The PDK used here is IHP SG13G2 with a modified .lib file: the timing, capacitance and power values were changed, while the .lef, .gds and wire RC files are unchanged. All results below are for the modified .lib, and differ from what the original PDK gives.

===== src/rtl/pipe_pkg.sv =====
// Constants and types shared by the bundled-data pipeline stages.
package pipe_pkg;

    localparam int unsigned DefWidth      = 3;
    localparam int unsigned DefDepth      = 4;
    localparam int unsigned DefSyncStages = 2;

    typedef logic [DefWidth-1:0] data_t;

endpackage


===== src/rtl/sync_ff.sv =====
// Multi-flop synchronizer for a single asynchronous level; q is the last stage.
module sync_ff #(
    parameter int unsigned STAGES = 2
) (
    input  logic clk,
    input  logic rst,
    input  logic d,
    output logic q
);

    logic [STAGES-1:0] sync_q;

    always_ff @(posedge clk) begin
        if (rst) begin
            sync_q <= '0;
        end else begin
            sync_q <= {sync_q[STAGES-2:0], d};
        end
    end

    assign q = sync_q[STAGES-1];

endmodule


===== src/rtl/hs_sink_fifo.sv =====
// Two-phase bundled-data sink: synchronizes req_in, captures data_in into a
// first-word fall-through FIFO and returns a transition ack per stored token.
module hs_sink_fifo
    import pipe_pkg::*;
#(
    parameter int unsigned WIDTH       = DefWidth,
    parameter int unsigned DEPTH       = DefDepth,
    parameter int unsigned SYNC_STAGES = DefSyncStages
) (
    input  logic                     clk,
    input  logic                     rst,
    input  logic                     req_in,
    input  logic [WIDTH-1:0]         data_in,
    output logic                     ack_out,
    output logic                     out_valid,
    output logic [WIDTH-1:0]         out_data,
    input  logic                     out_ready,
    output logic [$clog2(DEPTH):0]   count,
    output logic                     pending
);

    localparam int unsigned AW = $clog2(DEPTH);
    localparam int unsigned CW = AW + 1;

    logic             req_s;
    logic             ack_q, ack_d;
    logic [AW-1:0]    wr_ptr_q, wr_ptr_d;
    logic [AW-1:0]    rd_ptr_q, rd_ptr_d;
    logic [CW-1:0]    count_q, count_d;
    logic [WIDTH-1:0] mem_q [DEPTH];
    logic             push, pop;

    // data_in is bundled with req_in and deliberately not synchronized.
    sync_ff #(
        .STAGES (SYNC_STAGES)
    ) u_sync (
        .clk (clk),
        .rst (rst),
        .d   (req_in),
        .q   (req_s)
    );

    always_comb begin
        out_valid = (count_q != '0);
        pending   = (req_s != ack_q);
        pop       = out_valid && out_ready;
        // A pop in the same cycle frees the slot, so a full FIFO can still accept.
        push      = pending && ((count_q < CW'(DEPTH)) || pop);

        wr_ptr_d  = wr_ptr_q;
        rd_ptr_d  = rd_ptr_q;
        count_d   = count_q;
        ack_d     = ack_q;

        if (push) begin
            wr_ptr_d = wr_ptr_q + AW'(1);
            ack_d    = ~ack_q;
        end
        if (pop) begin
            rd_ptr_d = rd_ptr_q + AW'(1);
        end
        case ({push, pop})
            2'b10:   count_d = count_q + CW'(1);
            2'b01:   count_d = count_q - CW'(1);
            default: count_d = count_q;
        endcase
    end

    always_ff @(posedge clk) begin
        if (rst) begin
            ack_q    <= 1'b0;
            wr_ptr_q <= '0;
            rd_ptr_q <= '0;
            count_q  <= '0;
        end else begin
            ack_q    <= ack_d;
            wr_ptr_q <= wr_ptr_d;
            rd_ptr_q <= rd_ptr_d;
            count_q  <= count_d;
        end
    end

    // Storage is left unreset; only occupancy decides what is visible.
    always_ff @(posedge clk) begin
        if (push) begin
            mem_q[wr_ptr_q] <= data_in;
        end
    end

    assign ack_out  = ack_q;
    assign out_data = mem_q[rd_ptr_q];
    assign count    = count_q;

endmodule


===== config.mk =====
export PLATFORM = ihp-sg13g2
export DESIGN_NAME = hs_sink_fifo
export DESIGN_NICKNAME = d
export VERILOG_FILES = /design/src/rtl/pipe_pkg.sv /design/src/rtl/sync_ff.sv /design/src/rtl/hs_sink_fifo.sv
export SDC_FILE = /design/constraint.sdc
export NUM_CORES = 1
export LEC_CHECK = 0
export ABC_AREA = 1
export BUFFER_PORTS_ARGS = -buffer_cell sg13g2_buf_2
export CORE_MARGIN = 30
export CORE_UTILIZATION = 40
export CTS_CLUSTER_SIZE = 7
export DETAILED_ROUTE_END_ITERATION = 8
export LIB_FILES = /design/modified/sg13g2_stdcell_typ_1p20V_25C.lib
export PLACE_DENSITY_LB_ADDON = 0.3
export SKIP_LAST_GASP = 1
export SLEW_MARGIN = 20
export SYNTH_ARGS = -nofsm -noshare
export SYNTH_HDL_FRONTEND = slang
export SYNTH_SLANG_ARGS = --single-unit

===== constraint.sdc =====
create_clock -name clk -period 1.2 [get_ports clk]
set_input_delay 0.06 -clock clk [delete_from_list [all_inputs] [get_ports clk]]
set_output_delay 0.06 -clock clk [all_outputs]
set_load 0.005 [all_outputs]

===== ihp-sg13g2_excerpts/config.mk =====
# From ihp-sg13g2/config.mk (excerpt)
# The design's config.mk overrides what is set with ?=.
export DONT_USE_CELLS += \
sg13g2_lgcp_1 \
sg13g2_sighold \
sg13g2_slgcp_1 \
sg13g2_dfrbp_2
export MIN_ROUTING_LAYER    ?= Metal2
export MAX_ROUTING_LAYER    ?= Metal5

===== ihp-sg13g2_excerpts/tech.lef =====
# From ihp-sg13g2/lef/sg13g2_tech.lef (excerpt)
LAYER Metal2
  TYPE ROUTING ;
  DIRECTION VERTICAL ;
  PITCH 0.48 ;
  WIDTH 0.20 ;
END Metal2
LAYER Metal3
  TYPE ROUTING ;
  DIRECTION HORIZONTAL ;
  PITCH 0.42 ;
  WIDTH 0.20 ;
END Metal3
LAYER Metal4
  TYPE ROUTING ;
  DIRECTION VERTICAL ;
  PITCH 0.48 ;
  WIDTH 0.20 ;
END Metal4
LAYER Metal5
  TYPE ROUTING ;
  DIRECTION HORIZONTAL ;
  PITCH 0.42 ;
  WIDTH 0.20 ;
END Metal5
# From ihp-sg13g2/lef/sg13g2_stdcell.lef (excerpt)
SITE CoreSite
  CLASS CORE ;
  SIZE 0.48 BY 3.78 ;
END CoreSite

===== ihp-sg13g2_excerpts/setRC.tcl =====
# From ihp-sg13g2/setRC.tcl (excerpt)
# Resistance in kohm and capacitance in pF, per um of wire. Final timing uses extracted values instead.
set_layer_rc -layer Metal2 -resistance 2.53519E-03 -capacitance 1.69121E-04
set_layer_rc -layer Metal3 -resistance 1.54329E-03 -capacitance 1.82832E-04
set_layer_rc -layer Metal4 -resistance 6.31424E-04 -capacitance 1.66454E-04
set_layer_rc -layer Metal5 -resistance 6.84051E-04 -capacitance 8.57431E-05
set_wire_rc -signal -resistance 2.07259E-03 -capacitance 1.73072E-04
set_wire_rc -clock -resistance 2.48603E-03 -capacitance 1.44812E-04

===== ihp-sg13g2_excerpts/modified/cells.lib =====
/* modified .lib (not the original values) */
/* Excerpt of the modified library that the flow read. Cells: for some kinds of gate, the type with
   the most total area after synthesis of run 1. It also covers part of the worst setup path after
   synthesis of run 1. Some of that path's arcs have their delay table, with only the index points
   near the path's slews and loads. Where several tables fit an arc's edges, the slowest sets its
   delay; tables that set no delay on this path are left out. The other tables are samples, cut to
   their first index points. Other cells, attributes and tables are omitted. */
/* /design/modified/sg13g2_stdcell_typ_1p20V_25C.lib (modified) */
library (sg13g2_stdcell_typ_1p20V_25C) {
  delay_model : table_lookup;
  capacitive_load_unit (1,pf);
  leakage_power_unit : "1pW";
  time_unit : "1ns";
  voltage_unit : "1V";
  nom_voltage : 1.2;
  power_lut_template (POWER_7x7ds1) {
    variable_1 : input_transition_time;
    variable_2 : total_output_net_capacitance;
  }
  lu_table_template (TIMING_DELAY_7x7ds1) {
    variable_1 : input_net_transition;
    variable_2 : total_output_net_capacitance;
  }
  power_lut_template (passive_POWER_7x1ds1) {
    variable_1 : input_transition_time;
  }
  cell (sg13g2_a21oi_1) {
    area : 9.072;
    cell_leakage_power : 124.78;
    pin (Y) {
      direction : "output";
      function : "!((A1*A2)+B1)";
      timing () {
        related_pin : "A1";
        timing_sense : negative_unate;
        timing_type : combinational;
        cell_rise (TIMING_DELAY_7x7ds1) {
          index_1 ("0.0186, 0.0966, 0.174");
          index_2 ("0.001, 0.0234, 0.039");
          values ( \
            "0.0445647, 0.169768, 0.255299", \
            "0.0690154, 0.200604, 0.286538", \
            "0.0823998, 0.226529, 0.313557" \
          );
        }
      }
      internal_power () {
        related_pin : "B1";
        rise_power (POWER_7x7ds1) {
          index_1 ("0.0186, 0.0966, 0.174");
          index_2 ("0.001, 0.0234, 0.039");
          values ( \
            "0.00149925, 0.00179838, 0.00177079", \
            "0.00145951, 0.00163201, 0.00166412", \
            "0.00156246, 0.00158083, 0.00162061" \
          );
        }
      }
    }
    pin (A1) {
      direction : "input";
      capacitance : 0.00343587;
      rise_capacitance : 0.00340395;
      fall_capacitance : 0.00346779;
    }
    pin (A2) {
      direction : "input";
      capacitance : 0.00347642;
      rise_capacitance : 0.00352923;
      fall_capacitance : 0.0034236;
    }
    pin (B1) {
      direction : "input";
      capacitance : 0.00328125;
      rise_capacitance : 0.00336163;
      fall_capacitance : 0.00320088;
    }
  }
  cell (sg13g2_dfrbpq_1) {
    area : 48.9888;
    cell_leakage_power : 842.351;
    pin (Q) {
      direction : "output";
      function : "IQ";
      timing () {
        related_pin : "CLK";
        timing_sense : non_unate;
        timing_type : rising_edge;
        cell_rise (TIMING_DELAY_7x7ds1) {
          index_1 ("0.0186, 0.0966, 0.174");
          index_2 ("0.001, 0.0234");
          values ( \
            "0.19539, 0.276945", \
            "0.242354, 0.324627", \
            "0.27444, 0.356563" \
          );
        }
      }
    }
    pin (CLK) {
      direction : "input";
      capacitance : 0.00254811;
      rise_capacitance : 0.0027318;
      fall_capacitance : 0.00233379;
      internal_power () {
        rise_power (passive_POWER_7x1ds1) {
          index_1 ("0.0186, 0.0966");
          values ( \
            "0.00695948, 0.00671611" \
          );
        }
      }
    }
    pin (D) {
      direction : "input";
      capacitance : 0.00130605;
      rise_capacitance : 0.00129677;
      fall_capacitance : 0.00131534;
    }
    pin (RESET_B) {
      direction : "input";
      capacitance : 0.00467973;
      rise_capacitance : 0.00468886;
      fall_capacitance : 0.00467211;
    }
    ff (IQ,IQN) {
      clear : "RESET_B'";
      clocked_on : "CLK";
      next_state : "D";
    }
  }
  cell (sg13g2_inv_1) {
    area : 5.4432;
    cell_leakage_power : 91.9847;
    pin (Y) {
      direction : "output";
      function : "!(A)";
      timing () {
        related_pin : "A";
        timing_sense : negative_unate;
        timing_type : combinational;
        cell_fall (TIMING_DELAY_7x7ds1) {
          index_1 ("0.0966, 0.174");
          index_2 ("0.001, 0.0234");
          values ( \
            "0.0388905, 0.115493", \
            "0.0493987, 0.148857" \
          );
        }
      }
    }
    pin (A) {
      direction : "input";
      capacitance : 0.00326889;
      rise_capacitance : 0.00332789;
      fall_capacitance : 0.00320991;
    }
  }
  cell (sg13g2_nand2_1) {
    area : 7.2576;
    cell_leakage_power : 139.742;
    pin (Y) {
      direction : "output";
      function : "!(A*B)";
      timing () {
        related_pin : "A";
        timing_sense : negative_unate;
        timing_type : combinational;
        cell_rise (TIMING_DELAY_7x7ds1) {
          index_1 ("0.0966, 0.174, 0.3294");
          index_2 ("0.001, 0.0234");
          values ( \
            "0.0646843, 0.191679", \
            "0.0801854, 0.241696", \
            "0.0996557, 0.319214" \
          );
        }
      }
    }
    pin (A) {
      direction : "input";
      capacitance : 0.00297251;
      rise_capacitance : 0.00301547;
      fall_capacitance : 0.00292955;
    }
    pin (B) {
      direction : "input";
      capacitance : 0.00306746;
      rise_capacitance : 0.00318891;
      fall_capacitance : 0.00294601;
    }
  }
  cell (sg13g2_nand2_2) {
    area : 10.8864;
    pin (Y) {
      direction : "output";
      function : "!(A*B)";
      timing () {
        related_pin : "A";
        timing_sense : negative_unate;
        timing_type : combinational;
        cell_fall (TIMING_DELAY_7x7ds1) {
          index_1 ("0.0186, 0.0966, 0.174");
          index_2 ("0.001, 0.0468");
          values ( \
            "0.0410833, 0.190161", \
            "0.072023, 0.25143", \
            "0.0894799, 0.304648" \
          );
        }
      }
    }
    pin (A) {
      direction : "input";
      capacitance : 0.00575937;
      rise_capacitance : 0.00585475;
      fall_capacitance : 0.005664;
    }
    pin (B) {
      direction : "input";
      capacitance : 0.00588452;
      rise_capacitance : 0.00613088;
      fall_capacitance : 0.00563817;
    }
  }
  cell (sg13g2_nor2_1) {
    area : 7.2576;
    cell_leakage_power : 80.4358;
    pin (Y) {
      direction : "output";
      function : "!(A+B)";
      internal_power () {
        related_pin : "B";
        rise_power (POWER_7x7ds1) {
          index_1 ("0.0186, 0.0966");
          index_2 ("0.001, 0.0234");
          values ( \
            "0.00169615, 0.0020134", \
            "0.00163281, 0.00182107" \
          );
        }
      }
    }
    pin (A) {
      direction : "input";
      capacitance : 0.0026758;
      rise_capacitance : 0.00265072;
      fall_capacitance : 0.00270088;
    }
    pin (B) {
      direction : "input";
      capacitance : 0.00256877;
      rise_capacitance : 0.00263364;
      fall_capacitance : 0.0025039;
    }
  }
  cell (sg13g2_nor2_2) {
    area : 10.8864;
    pin (Y) {
      direction : "output";
      function : "!(A+B)";
      timing () {
        related_pin : "B";
        timing_sense : negative_unate;
        timing_type : combinational;
        cell_rise (TIMING_DELAY_7x7ds1) {
          index_1 ("0.0186, 0.0966, 0.174");
          index_2 ("0.001, 0.0234");
          values ( \
            "0.039758, 0.127126", \
            "0.0660287, 0.17055", \
            "0.0795469, 0.206865" \
          );
        }
      }
    }
    pin (A) {
      direction : "input";
      capacitance : 0.00510692;
      rise_capacitance : 0.00506669;
      fall_capacitance : 0.00514716;
    }
    pin (B) {
      direction : "input";
      capacitance : 0.0049318;
      rise_capacitance : 0.00506099;
      fall_capacitance : 0.00480261;
    }
  }
  cell (sg13g2_o21ai_1) {
    area : 9.072;
    cell_leakage_power : 129.173;
    pin (Y) {
      direction : "output";
      function : "!((A1+A2)*B1)";
      timing () {
        related_pin : "B1";
        timing_sense : negative_unate;
        timing_type : combinational;
        when : "(!A1 * A2)";
        cell_fall (TIMING_DELAY_7x7ds1) {
          index_1 ("0.0186, 0.0966, 0.174");
          index_2 ("0.001, 0.0234, 0.039");
          values ( \
            "0.0283952, 0.116642, 0.176407", \
            "0.0477264, 0.153362, 0.214026", \
            "0.0579915, 0.184752, 0.249532" \
          );
        }
      }
    }
    pin (A1) {
      direction : "input";
      capacitance : 0.00300068;
      rise_capacitance : 0.00308312;
      fall_capacitance : 0.00291824;
    }
    pin (A2) {
      direction : "input";
      capacitance : 0.00297313;
      rise_capacitance : 0.00313951;
      fall_capacitance : 0.00280676;
    }
    pin (B1) {
      direction : "input";
      capacitance : 0.00285657;
      rise_capacitance : 0.00293666;
      fall_capacitance : 0.00277648;
    }
  }
  cell (sg13g2_tiehi) {
    area : 7.2576;
    cell_leakage_power : 66.1954;
    pin (L_HI) {
      direction : "output";
      function : "1";
    }
  }
  cell (sg13g2_xnor2_1) {
    area : 14.5152;
    cell_leakage_power : 319.418;
    pin (Y) {
      direction : "output";
      function : "!(A^B)";
      timing () {
        related_pin : "A";
        timing_sense : non_unate;
        timing_type : combinational;
        cell_fall (TIMING_DELAY_7x7ds1) {
          index_1 ("0.0966, 0.174");
          index_2 ("0.001, 0.0234");
          values ( \
            "0.0648115, 0.151648", \
            "0.0805911, 0.178422" \
          );
        }
      }
    }
    pin (A) {
      direction : "input";
      capacitance : 0.00663371;
      rise_capacitance : 0.00667288;
      fall_capacitance : 0.00659455;
    }
    pin (B) {
      direction : "input";
      capacitance : 0.00600421;
      rise_capacitance : 0.00602934;
      fall_capacitance : 0.00597907;
    }
  }
}

# results with the modified .lib
# Yosys cells after proc, flatten, opt, wreduce, memory -nomap -nowiden
# Memories as Yosys holds them, arrays and structs flattened. A register that Yosys moved wholly into a read port is not among the register bits.
# Cells that the tools add are included.
# totals
mem_count,1
wordCells,25
regBits,10
output_inout_bits,9
mem_bits_rw,12
# classes
n_bitwise,1
reduce_logical,5
add_sub_neg,4
muxes,5
eq_ne,3
order_cmp,1
# memory_table
name,depth,width,read_ports,rd_ports_with_merged_regs,write_ports,line,source
mem_q,4,3,1,1,1,hs_sink_fifo.sv:30,logic [WIDTH-1:0] mem_q [DEPTH];
# op_table
op,count
$pmux 3 s2,1
$add 2x1->2 const B,2
$mux 2,2
$add 3x1->3 const B,1
$lt 3x3->1 const B,1
$reduce_bool 3->1,1
$sub 3x1->3 const B,1
$eq 2x1->1 const B,1
$eq 2x2->1 const B,1
$logic_and 1x1->1,2
$mux 1,2
$reduce_bool 2->1,1
$logic_or 1x1->1,1
$ne 1x1->1,1
$not 1->1,1

# Longest topological paths before layout
# Gate-level depths: netlist of run 1.
# depth
depth_word,6
ltp_mapped,8
ltp_nobuf,8

# Modules after synthesis
# A second synthesis of run 1 with hierarchy kept.
# hier_totals
cells_unflattened,127
hier_area_um2,2013.9
# by_module_without_submodules
module,area_per_inst_um2,instances,cells_each
hs_sink_fifo,1872.3,1,120
sync_ff,141.5,1,7

# Worst setup path before layout of run 1
# No wires, ideal clock.
# synth_path
path_kind,flip-flop to flip-flop
startpoint,register ack_q (netlist: ack_out)
endpoint,memory mem_q[1][0] in the netlist's numbering
arrival_ns,0.996
slack_ns,0.052
required_ns,1.048
synth_period_minus_slack_ns,1.148
stages_incl_launch_ff,8
setup_ns,0.152
path_cell_list,dfrbpq_1 -> xnor2_1 -> nor2_2 -> inv_1 -> nor2_2 -> nand2_2 -> nand2_1 -> o21ai_1
# synth_between
elab_chain_cells,4
# synth_lines
item,line,source
from (decl),hs_sink_fifo.sv:26,"logic ack_q, ack_d;"
from (signal assigned),hs_sink_fifo.sv:76,ack_q <= ack_d;
$ne 1x1->1,hs_sink_fifo.sv:45,pending = (req_s != ack_q);
$logic_and 1x1->1,hs_sink_fifo.sv:48,push = pending && ((count_q < CW'(DEPTH)) || pop);
$mux 1,hs_sink_fifo.sv:85,if (push) begin
$mux 1 (not written as such),hs_sink_fifo.sv:86,mem_q[wr_ptr_q] <= data_in;
to (decl),hs_sink_fifo.sv:30,
# No other way between the ends.

# Final worst setup path of run 1
# layout_path
startpoint,register count_q[1] (netlist: count[1])
endpoint,register count_q[2] (netlist: count[2])
# layout_between
elab_chain_cells,6
# layout_lines
item,line,source
from (decl),hs_sink_fifo.sv:29,"logic [CW-1:0] count_q, count_d;"
from (signal assigned),hs_sink_fifo.sv:79,count_q <= count_d;
branches (longest 6 deep; another with $lt 3x3->1),-,
# Several ways; the timed one is not identified.
# A chain may end at the register's enable or synchronous reset.

# The excerpt's cells in the synthesized netlist of run 1
# synth_cell_usage
cell_type,count,area_um2
dfrbpq_1,24,1175.7
a21oi_1,19,172.4
nor2_1,18,130.6
nand2_1,14,101.6
o21ai_1,11,99.8
inv_1,16,87.1
xnor2_1,2,29.0
nor2_2,2,21.8
nand2_2,1,10.9
tiehi,1,7.3
other types (6),15,159.6
total,123,1995.7

# Slew, load and delay along the worst setup path after synthesis of run 1
# No wires, ideal clock.
# synth_launch
path_kind,flip-flop to flip-flop
launch_clk_at_ns,0.0000
# synth_arcs
cell_type,arc,edges,input_transition_ns,load_cap_pF,cell_delay_ns
dfrbpq_1,CLK to Q,rise to rise,0.0000,0.0184,0.2472
xnor2_1,A to Y,rise to fall,0.1047,0.0183,0.1345
nor2_2,B to Y,fall to rise,0.1079,0.0184,0.1520
inv_1,A to Y,rise to fall,0.1336,0.0168,0.1057
nor2_2,B to Y,fall to rise,0.0768,0.0111,0.1047
nand2_2,A to Y,rise to fall,0.0926,0.0172,0.1334
nand2_1,A to Y,fall to rise,0.1086,0.0029,0.0785
o21ai_1,B1 to Y,rise to fall,0.0601,0.0013,0.0401
# synth_path_end
arrival_ns,0.9960
required_ns,1.0482
slack_ns,0.0522

# results with the modified .lib
==> flow_summary.json, run 1 <==
{
  "cap_viol_max_count": 0,
  "antenna_left": 0,
  "syn_to_final_growth_pct": 23.4,
  "finalClockSkew_ps": 2.38,
  "avgSynthCellArea_um2": 16.2,
  "fin_crit_ps": 1140,
  "relSlewSlack_pct": 90.4,
  "cp.required_ps": 1250,
  "start_util_pct": 41.9,
  "syn_inst": 123,
  "drv_slew": 0,
  "hold_viol_final": 0,
  "num_vias": 960,
  "wl_per_cell_um": 21.2,
  "worst_hold_path_type": "input pin to flip-flop",
  "drc": 0,
  "crit_path_start_kind": "flip-flop",
  "vdd_drop_max_mv": 3.93,
  "clockBufferDepth": 2,
  "seq_area_mm2": 0.00118,
  "coreArea_mm2": 0.00477,
  "cts_buffers": 5,
  "cts_root_buffer": "buf_4",
  "wl_metal3_mm": 1.35,
  "layout_common_cells": "dfrbpq_1 (24), tiehi (24), buf_2 (19), a21oi_1 (18), nor2_1 (18)",
  "io_buffers": 15,
  "first_iter_violations": 98,
  "grt_max_degree": 8,
  "insertion_delay_ps": 200,
  "yosys_warnings": 1,
  "routed_wl_mm": 3.72,
  "endpoint_kind": "flip-flop",
  "cts.reportedPaths.clkPinSlew_ps": 40,
  "pwr_density_cell_mw_per_mm2": 823,
  "setup-tns-final_ps": 0,
  "crit_arrival_ps": 1190,
  "fin_crit_sh_pct": 95.3,
  "io_pins": 16,
  "vias_per_cell": 5.45,
  "netlist_area_mm2": 0.00200,
  "worst_slack_ps": 55.9,
  "power.leakage_nw": 178,
  "cts.sinks": 24,
  "cts_tree": "done",
  "wl_metal4_um": 174,
  "h-tree-depth": 2,
  "final_layout_size_suffix_gt1_share_pct": 18.2,
  "tap_cells": 0,
  "first_pass_iters": 4,
  "dp_hpwl_mm": 2.93,
  "worst_pin_slew_ps": 240,
  "criticalPathCategory": "flip-flop to flip-flop",
  "rsz0062_at_grt": "true",
  "num-fill-cells": 295,
  "rows": 18,
  "die_h_um": 131,
  "multiInputGateArea_um2": 735,
  "ctsHoldBuffers": 0,
  "finalPower_mw": 2.03,
  "gp_congestion": 0.469,
  "wl_metal2_mm": 2.20,
  "grt_pass1_wl_mm": 5.80,
  "finalSetupViolCount": 0,
  "antenna_found_initial": 0,
  "fin_hold_ws_ps": 33.5,
  "path_max_fanout": 6,
  "fmax_mhz": 874,
  "drv_fanout": 0,
  "preCtsSetupSlack_ps": 46.1,
  "die-area_mm2": 0.0171,
  "status": "complete, no violations",
  "synth-seq-area-share_pct": 58.9,
  "yosysUniqueCellTypes": 16,
  "die_x_um": 131,
  "diodes": 0,
  "grt_overflow": 0,
  "finalNetCount": 185,
  "grtUsageTotal_pct": 3.08,
  "ys_seq_elements": 24,
  "grt_pass1_vias": 921
}
==> where the power goes <==
group | internal, mW | switching (mW) | total (mW)
registers | 0.939 | 0.126 | 1.07
clock network | 0.126 | 0.161 | 0.287
logic | 0.235 | 0.439 | 0.674
total | 1.30 | 0.726 | 2.03
==> synth_stat cells (all sizes together) <==
cell type,number,area share (%)
a21o,1,0.64
a21oi,19,8.6
a22oi,3,1.6
dfrbpq,24,59
inv,16,4.4
nand2,15,5.6
nand3,1,0.45
nor2,20,7.6
nor2b,4,1.8
nor3,6,3.5
o21ai,11,5.0
tiehi,1,0.36
xnor2,2,1.5
==> cells by family after synthesis <==
| kind of cell | Yosys count | share of synthesized area, % |
|---|---|---|
| XOR/XNOR | 2 | 1.45 |
| other | 1 | 0.364 |
| AND/OR/NAND/NOR | 46 | 19.0 |
| AO/OA/AOI/OAI | 34 | 15.9 |
| flip-flops | 24 | 58.9 |
| buffers and inverters | 16 | 4.36 |
==> path summary, 6_finish.rpt <==
path         cells after the start  slack, ps                     endpoint                   startpoint
max                              6         60        count[2]$_SDFFE_PP0P_        count[1]$_SDFFE_PP0P_
min                              2         30  u_sync.sync_q[0]$_SDFF_PP0_                       req_in
max reg2reg                      6         60        count[2]$_SDFFE_PP0P_        count[1]$_SDFFE_PP0P_
min reg2reg                      1        340  u_sync.sync_q[1]$_SDFF_PP0_  u_sync.sync_q[0]$_SDFF_PP0_
==> final cells by class <==
| type | count | share of cell area, % |
|---|---|---|
| tie | 24 | 7.07 |
| multi-input combinational | 82 | 29.8 |
| clock buffer | 5 | 2.95 |
| timing repair buffer | 25 | 8.77 |
| sequential | 24 | 47.8 |
| inverter | 16 | 3.61 |
==> sequential cells by signal, indices dropped and copies added, names as in the netlist, named ones only <==
register       count
wr_ptr_q           2
mem_q             12
ack_out            1
count              3
rd_ptr_q           2
u_sync.sync_q      2
==> repair_timing <==
item / CTS / global route
endpoints found under the hold margin: 0 / 0
setup buffers: 0 / 4
setup endpoints to repair: 0 / 17
resized for setup: 0 / 6
==> metrics by stage <==
step	std cells	util, %	cell area [um^2]
global route	176	51.6	2460
floorplan	146	-	2160
CTS	172	50.6	2410
finish	176	51.6	2460
detailed placement	167	49.1	2340
global placement	167	49.1	2340
==> layer usage <==
metal   track usage, %  share of wire (%)
Metal2            8.82                 59
Metal3            4.08                 36
Metal4               0                4.7
Metal5               0                  0
==> worst max-delay path: stages (launching register included) <==
cell      delay [ps]
dfrbpq_1         260
nor2_1           160
a21oi_2          150
nor2_1           140
nor2_1            70
nor3_1           120
nor2_1            90
Note: power is estimated with default switching activity, not from simulation.
==> run 2, diff against run 1 <==
--- a/config.mk
+++ b/config.mk
@@ -13,6 +13,7 @@
 export DETAILED_ROUTE_END_ITERATION = 8
 export LIB_FILES = /design/modified/sg13g2_stdcell_typ_1p20V_25C.lib
 export PLACE_DENSITY_LB_ADDON = 0.3
+export RECOVER_POWER = 25
 export SKIP_LAST_GASP = 1
 export SLEW_MARGIN = 20
 export SYNTH_ARGS = -nofsm -noshare
# results with the modified .lib
==> flow_summary.json, run 2 (same netlist as run 1, synthesis figures left out) <==
{
  "power.leakage_nw": 178,
  "largest_reg_flops": 12,
  "wl_per_cell_um": 21.1,
  "endpoint_kind": "flip-flop",
  "drv_slew": 0,
  "cp.required_ps": 1250,
  "die_h_um": 131,
  "grt_max_degree": 8,
  "rsz0062_at_grt": "true",
  "path_max_fanout": 6,
  "fin_crit_sh_pct": 95.3,
  "preCtsSetupSlack_ps": 46.1,
  "busiest_layer": "Metal2",
  "rows": 18,
  "grt_pass1_vias": 921,
  "cts_root_buffer": "buf_4",
  "hold_viol_final": 0,
  "final_layout_size_suffix_gt1_share_pct": 17.6,
  "layout_common_cells": "dfrbpq_1 (24), tiehi (24), a21oi_1 (18), nor2_1 (18), buf_2 (18)",
  "status": "complete, no violations",
  "fin_crit_ps": 1140,
  "criticalPathCategory": "flip-flop to flip-flop",
  "first_iter_violations": 63,
  "cp_slowest_cell": "dfrbpq_1",
  "start_util_pct": 41.9,
  "worst_pin_slew_ps": 240,
  "cts_buffers": 5,
  "finalClockSkew_ps": 2.42,
  "finalNetCount": 185,
  "gp_congestion": 0.469,
  "die-area_mm2": 0.0171,
  "h-tree-depth": 2,
  "cts.reportedPaths.clkPinSlew_ps": 40,
  "fmax_mhz": 874,
  "grt_overflow": 0,
  "drv_fanout": 0,
  "worst_hold_path_type": "input pin to flip-flop",
  "num_vias": 950,
  "drc": 0,
  "antenna_found_initial": 0,
  "fin_util_pct": 51.6,
  "setup-tns-final_ps": 0,
  "path_cells": "nor2_1, a21oi_2, nor2_1, nor2_1, nor3_1, nor2_1",
  "critPathTopFamily": "simple AND/OR/NAND/NOR gates",
  "vias_per_cell": 5.40,
  "first_pass_iters": 4,
  "finalSetupViolCount": 0,
  "dp_hpwl_mm": 2.93,
  "crit_arrival_ps": 1190,
  "vdd_drop_max_mv": 3.94,
  "cap_viol_max_count": 0,
  "routed_wl_mm": 3.72,
  "cts.sinks": 24,
  "grt_use_metal4_pct": 0,
  "ctsHoldBuffers": 0,
  "cp_num_buf_inv": 0,
  "insertion_delay_ps": 200,
  "use_metal3_pct": 4.08,
  "worst_slack_ps": 56.3,
  "coreArea_mm2": 0.00477,
  "diodes": 0,
  "io_pins": 16,
  "pwr_density_cell_mw_per_mm2": 823,
  "rr_worst_depth": 6,
  "syn_to_final_growth_pct": 23.3,
  "hold_depth": 2,
  "io_buffers": 15,
  "critPathMostFrequentCell": "nor2_1",
  "clockBufferDepth": 2,
  "grt_pass1_wl_mm": 5.80,
  "crit_cells": 6,
  "grt.metal2_usage_pct": 8.82,
  "cts_tree": "done",
  "cp_slowest_stage_delay_ps": 260,
  "antenna_left": 0,
  "grtUsageTotal_pct": 3.08,
  "die_x_um": 131,
  "relSlewSlack_pct": 90.4,
  "crit_path_start_kind": "flip-flop",
  "top_register": "mem_q",
  "tap_cells": 0
}
run 2: cell types whose count changed in the layout (fill, tap and decap cells not counted):
cell   delta
buf_1     +1
buf_2     -1
run 2: metrics by stage:
stage               total power, mW  hold slack (ps)  std cells  instance area (um^2)
global placement               1.69              243        167                  2340
detailed placement             1.73              247        167                  2340
global route                   2.19             20.3        176                  2460
CTS                            2.03             24.8        172                  2410
finish                         2.03             33.6        176                  2460
floorplan                      1.42              120        146                  2160
run 2: report_power, final:
part,internal (mW),switching (mW)
clock network,0.126,0.161
logic,0.235,0.439
registers,0.938,0.125
total,1.30,0.726
run 2: worst paths after layout:
path                                from                           to  slack [ps]
min                               req_in  u_sync.sync_q[0]$_SDFF_PP0_          30
max                count[1]$_SDFFE_PP0P_        count[2]$_SDFFE_PP0P_          60
max reg2reg        count[1]$_SDFFE_PP0P_        count[2]$_SDFFE_PP0P_          60
min reg2reg  u_sync.sync_q[0]$_SDFF_PP0_  u_sync.sync_q[1]$_SDFF_PP0_         340
run 2: worst reg2reg max path, stage delays in order, from the launching register on:
cell      delay [ps]
dfrbpq_1         260
nor2_1           160
a21oi_2          150
nor2_1           140
nor2_1            70
nor3_1           120
nor2_1            90
run 2: final cells by class:
type                       instances  area [um^2]
timing repair buffer              25          214
tie                               24          174
multi-input combinational         82          735
fill                             294         2310
clock buffer                       5         72.6
sequential                        24         1180
inverter                          16         88.9
run 2: metal layers:
metal | routed length [um] | part of all wire [%]
Metal2 | 2190 | 59
Metal3 | 1330 | 36
Metal4 | 204 | 5.5
Metal5 | 0 | 0
run 2: what timing repair did:
item / 4_1_cts / 5_1_grt
setup buffers: 0 / 4
endpoints found under the setup margin: 0 / 17
resized for setup: 0 / 6
==> run 3, diff against run 2 <==
--- a/config.mk
+++ b/config.mk
@@ -5,7 +5,7 @@
 export SDC_FILE = /design/constraint.sdc
 export NUM_CORES = 1
 export LEC_CHECK = 0
-export ABC_AREA = 1
+export ABC_AREA = 0
 export BUFFER_PORTS_ARGS = -buffer_cell sg13g2_buf_2
 export CORE_MARGIN = 30
 export CORE_UTILIZATION = 40
# results with the modified .lib
==> flow_summary.json, run 3 <==
{
  "finalSetupViolCount": 0,
  "synth-seq-area-share_pct": 58.2,
  "worst_slack_ps": 26.9,
  "drv_slew": 0,
  "cts.reportedPaths.clkPinSlew_ps": 50,
  "yosysTopAreaCellShare_pct": 58.2,
  "final_common_cell": "tiehi",
  "power.leakage_nw": 182,
  "r2r-start": "ack_out$_SDFFE_PP0P_",
  "netlist_area_mm2": 0.00202,
  "criticalPathCategory": "flip-flop to flip-flop",
  "dp_hpwl_mm": 2.60,
  "syn_to_final_growth_pct": 25.4,
  "critPathTopFamily": "buffers and inverters",
  "antenna_left": 0,
  "ctsHoldBuffers": 0,
  "diodes": 0,
  "die_x_um": 131,
  "fin_crit_sh_pct": 97.8,
  "place_area_mm2": 0.00238,
  "num-fill-cells": 263,
  "first_iter_violations": 48,
  "cts.sinks": 24,
  "synth_area_leader_cell": "dfrbpq_1",
  "preCtsSetupSlack_ps": -38.9,
  "hold_depth": 2,
  "io_pins": 16,
  "rsz0062_at_grt": "true",
  "die_h_um": 131,
  "path_max_fanout": 3,
  "grt_pass1_wl_mm": 5.37,
  "grt_pass1_vias": 863,
  "design_area_mm2": 0.00253,
  "crit_path_start_kind": "flip-flop",
  "yosysUniqueCellTypes": 25,
  "cp_num_buf_inv": 2,
  "avgSynthCellArea_um2": 22.0,
  "cp_slowest_stage_delay_ps": 240,
  "r2r_slack_ps": 30,
  "hold_viol_final": 0,
  "start_util_pct": 42.1,
  "die-area_mm2": 0.0172,
  "pwr_density_cell_mw_per_mm2": 489,
  "coreArea_mm2": 0.00480,
  "num_vias": 762,
  "path_cells": "xnor2_1, buf_1, nor2_2, nand3_1, buf_2, mux2_1",
  "grt_overflow": 0,
  "hold_path_startpoint": "req_in",
  "drv_fanout": 0,
  "cap_viol_max_count": 0,
  "startpoint": "ack_out$_SDFFE_PP0P_",
  "top_register": "mem_q",
  "status": "complete, no violations",
  "worst_pin_slew_ps": 228,
  "setup-tns-final_ps": 0,
  "syn_inst": 92,
  "vdd_drop_max_mv": 3.41,
  "cts_root_buffer": "buf_4",
  "fin_crit_ps": 1170,
  "io_buffers": 15,
  "finalPower_mw": 1.24,
  "routed_wl_mm": 3.37,
  "fmax_mhz": 852,
  "final_layout_size_suffix_gt1_share_pct": 24.8,
  "finalNetCount": 154,
  "cts_buffers": 5,
  "clockBufferDepth": 2,
  "rows": 18,
  "ys.flop_type": "dfrbpq_1",
  "synth.most_common_cell": "dfrbpq_1",
  "synth_common_cells": "dfrbpq_1 (24), mux2_1 (13), nor2_1 (9)",
  "yosys-top-cells-area": "dfrbpq_1 (58%), mux2_1 (12%), mux4_1 (5.7%)",
  "cp.required_ps": 1260,
  "h-tree-depth": 2,
  "drc": 0,
  "yosys_warnings": 1,
  "vias_per_cell": 5.26,
  "cts_tree": "done",
  "first_pass_iters": 3,
  "tap_cells": 0,
  "relSlewSlack_pct": 90.9,
  "ys_seq_elements": 24,
  "rr_worst_depth": 6,
  "grtUsageTotal_pct": 2.82,
  "grt_max_degree": 9,
  "layout_common_cells": "tiehi (24), dfrbpq_1 (21), buf_2 (15), mux2_1 (13), buf_1 (10)",
  "timing.rr.end": "mem_q[3][0]$_DFFE_PP_",
  "insertion_delay_ps": 200,
  "gp_congestion": 0.491,
  "hold-path-endpoint": "u_sync.sync_q[0]$_SDFF_PP0_",
  "crit_arrival_ps": 1230,
  "antenna_found_initial": 0,
  "cp_slowest_cell": "dfrbpq_2",
  "wl_per_cell_um": 23.2,
  "fin_hold_ws_ps": 37.0,
  "largest_reg_flops": 12,
  "endpoint_kind": "flip-flop",
  "finalClockSkew_ps": 5.83,
  "worst_hold_path_type": "input pin to flip-flop"
}
## run 3: cell count changes after synthesis, sizes merged, moves of 9 or more
cell / change
a21oi: -14
inv: -14
mux2: +13
nand2: -11
nor2: -9
o21ai: -9
## run 3: kinds of logic after synthesis
logic type / synth area share (%)
mux: 17.3
xor+xnor: 3.59
simple gates: 16.2
flops: 58.2
compound gates: 3.14
buf+inv: 1.17
other cells: 0.359
## run 3: cell type report
type                            count  area (um^2)  area share [%]
Sequential cell                    24         1180            46.6
Tie cell                           24          174            6.88
Inverter                            2         16.3           0.645
Multi-Input combinational cell     64          856            33.8
Timing Repair Buffer               26          232            9.17
Clock buffer                        5         72.6            2.87
## run 3: worst max path at each step
stage	end	slack (ps)	cells after the start
final	mem_q[3][0]$_DFFE_PP_	30	6
after detailed placement	mem_q[2][0]$_DFFE_PP_	-40	4
after floorplan	mem_q[1][0]$_DFFE_PP_	50	5
after global routing	mem_q[1][1]$_DFFE_PP_	-30	5
after global placement	mem_q[0][2]$_DFFE_PP_	-0.3	4
after CTS	count[1]$_SDFFE_PP0P_	3	7
## run 3: routing by layer
metal | GRT usage [%] | wire, um | vias to the layer above
Metal1 | - | - | 432
Metal2 | 7.08 | 1950 | 327
Metal3 | 4.51 | 1410 | 3
Metal4 | 0 | 9 | 0
Metal5 | 0 | 0 | -
## run 3: worst reg2reg max path, stage delays in order (launching register included)
cell and delay (ps):
dfrbpq_2 240, xnor2_1 150, buf_1 120, nor2_2 100, nand3_1 140, buf_2 130
mux2_1 140
## run 3: power by group
group | total, mW | switching, mW | internal (mW)
Combinational | 0.157 | 0.0650 | 0.0921
Sequential | 0.791 | 0.0341 | 0.757
Clock | 0.291 | 0.165 | 0.126
Total | 1.24 | 0.264 | 0.975
## run 3: timing repair
item | CTS | global route
setup endpoints to repair | 10 | 13
gates resized for setup | 6 | 5
setup buffers | 2 | 1
pin swaps | 2 | 4
## run 3: per-stage QoR
step / utilization (%) / std cells
after global placement: 49.6 / 137
after CTS: 52.2 / 144
after detailed placement: 49.6 / 137
after global routing: 52.8 / 145
final: 52.8 / 145
after floorplan: - / 115
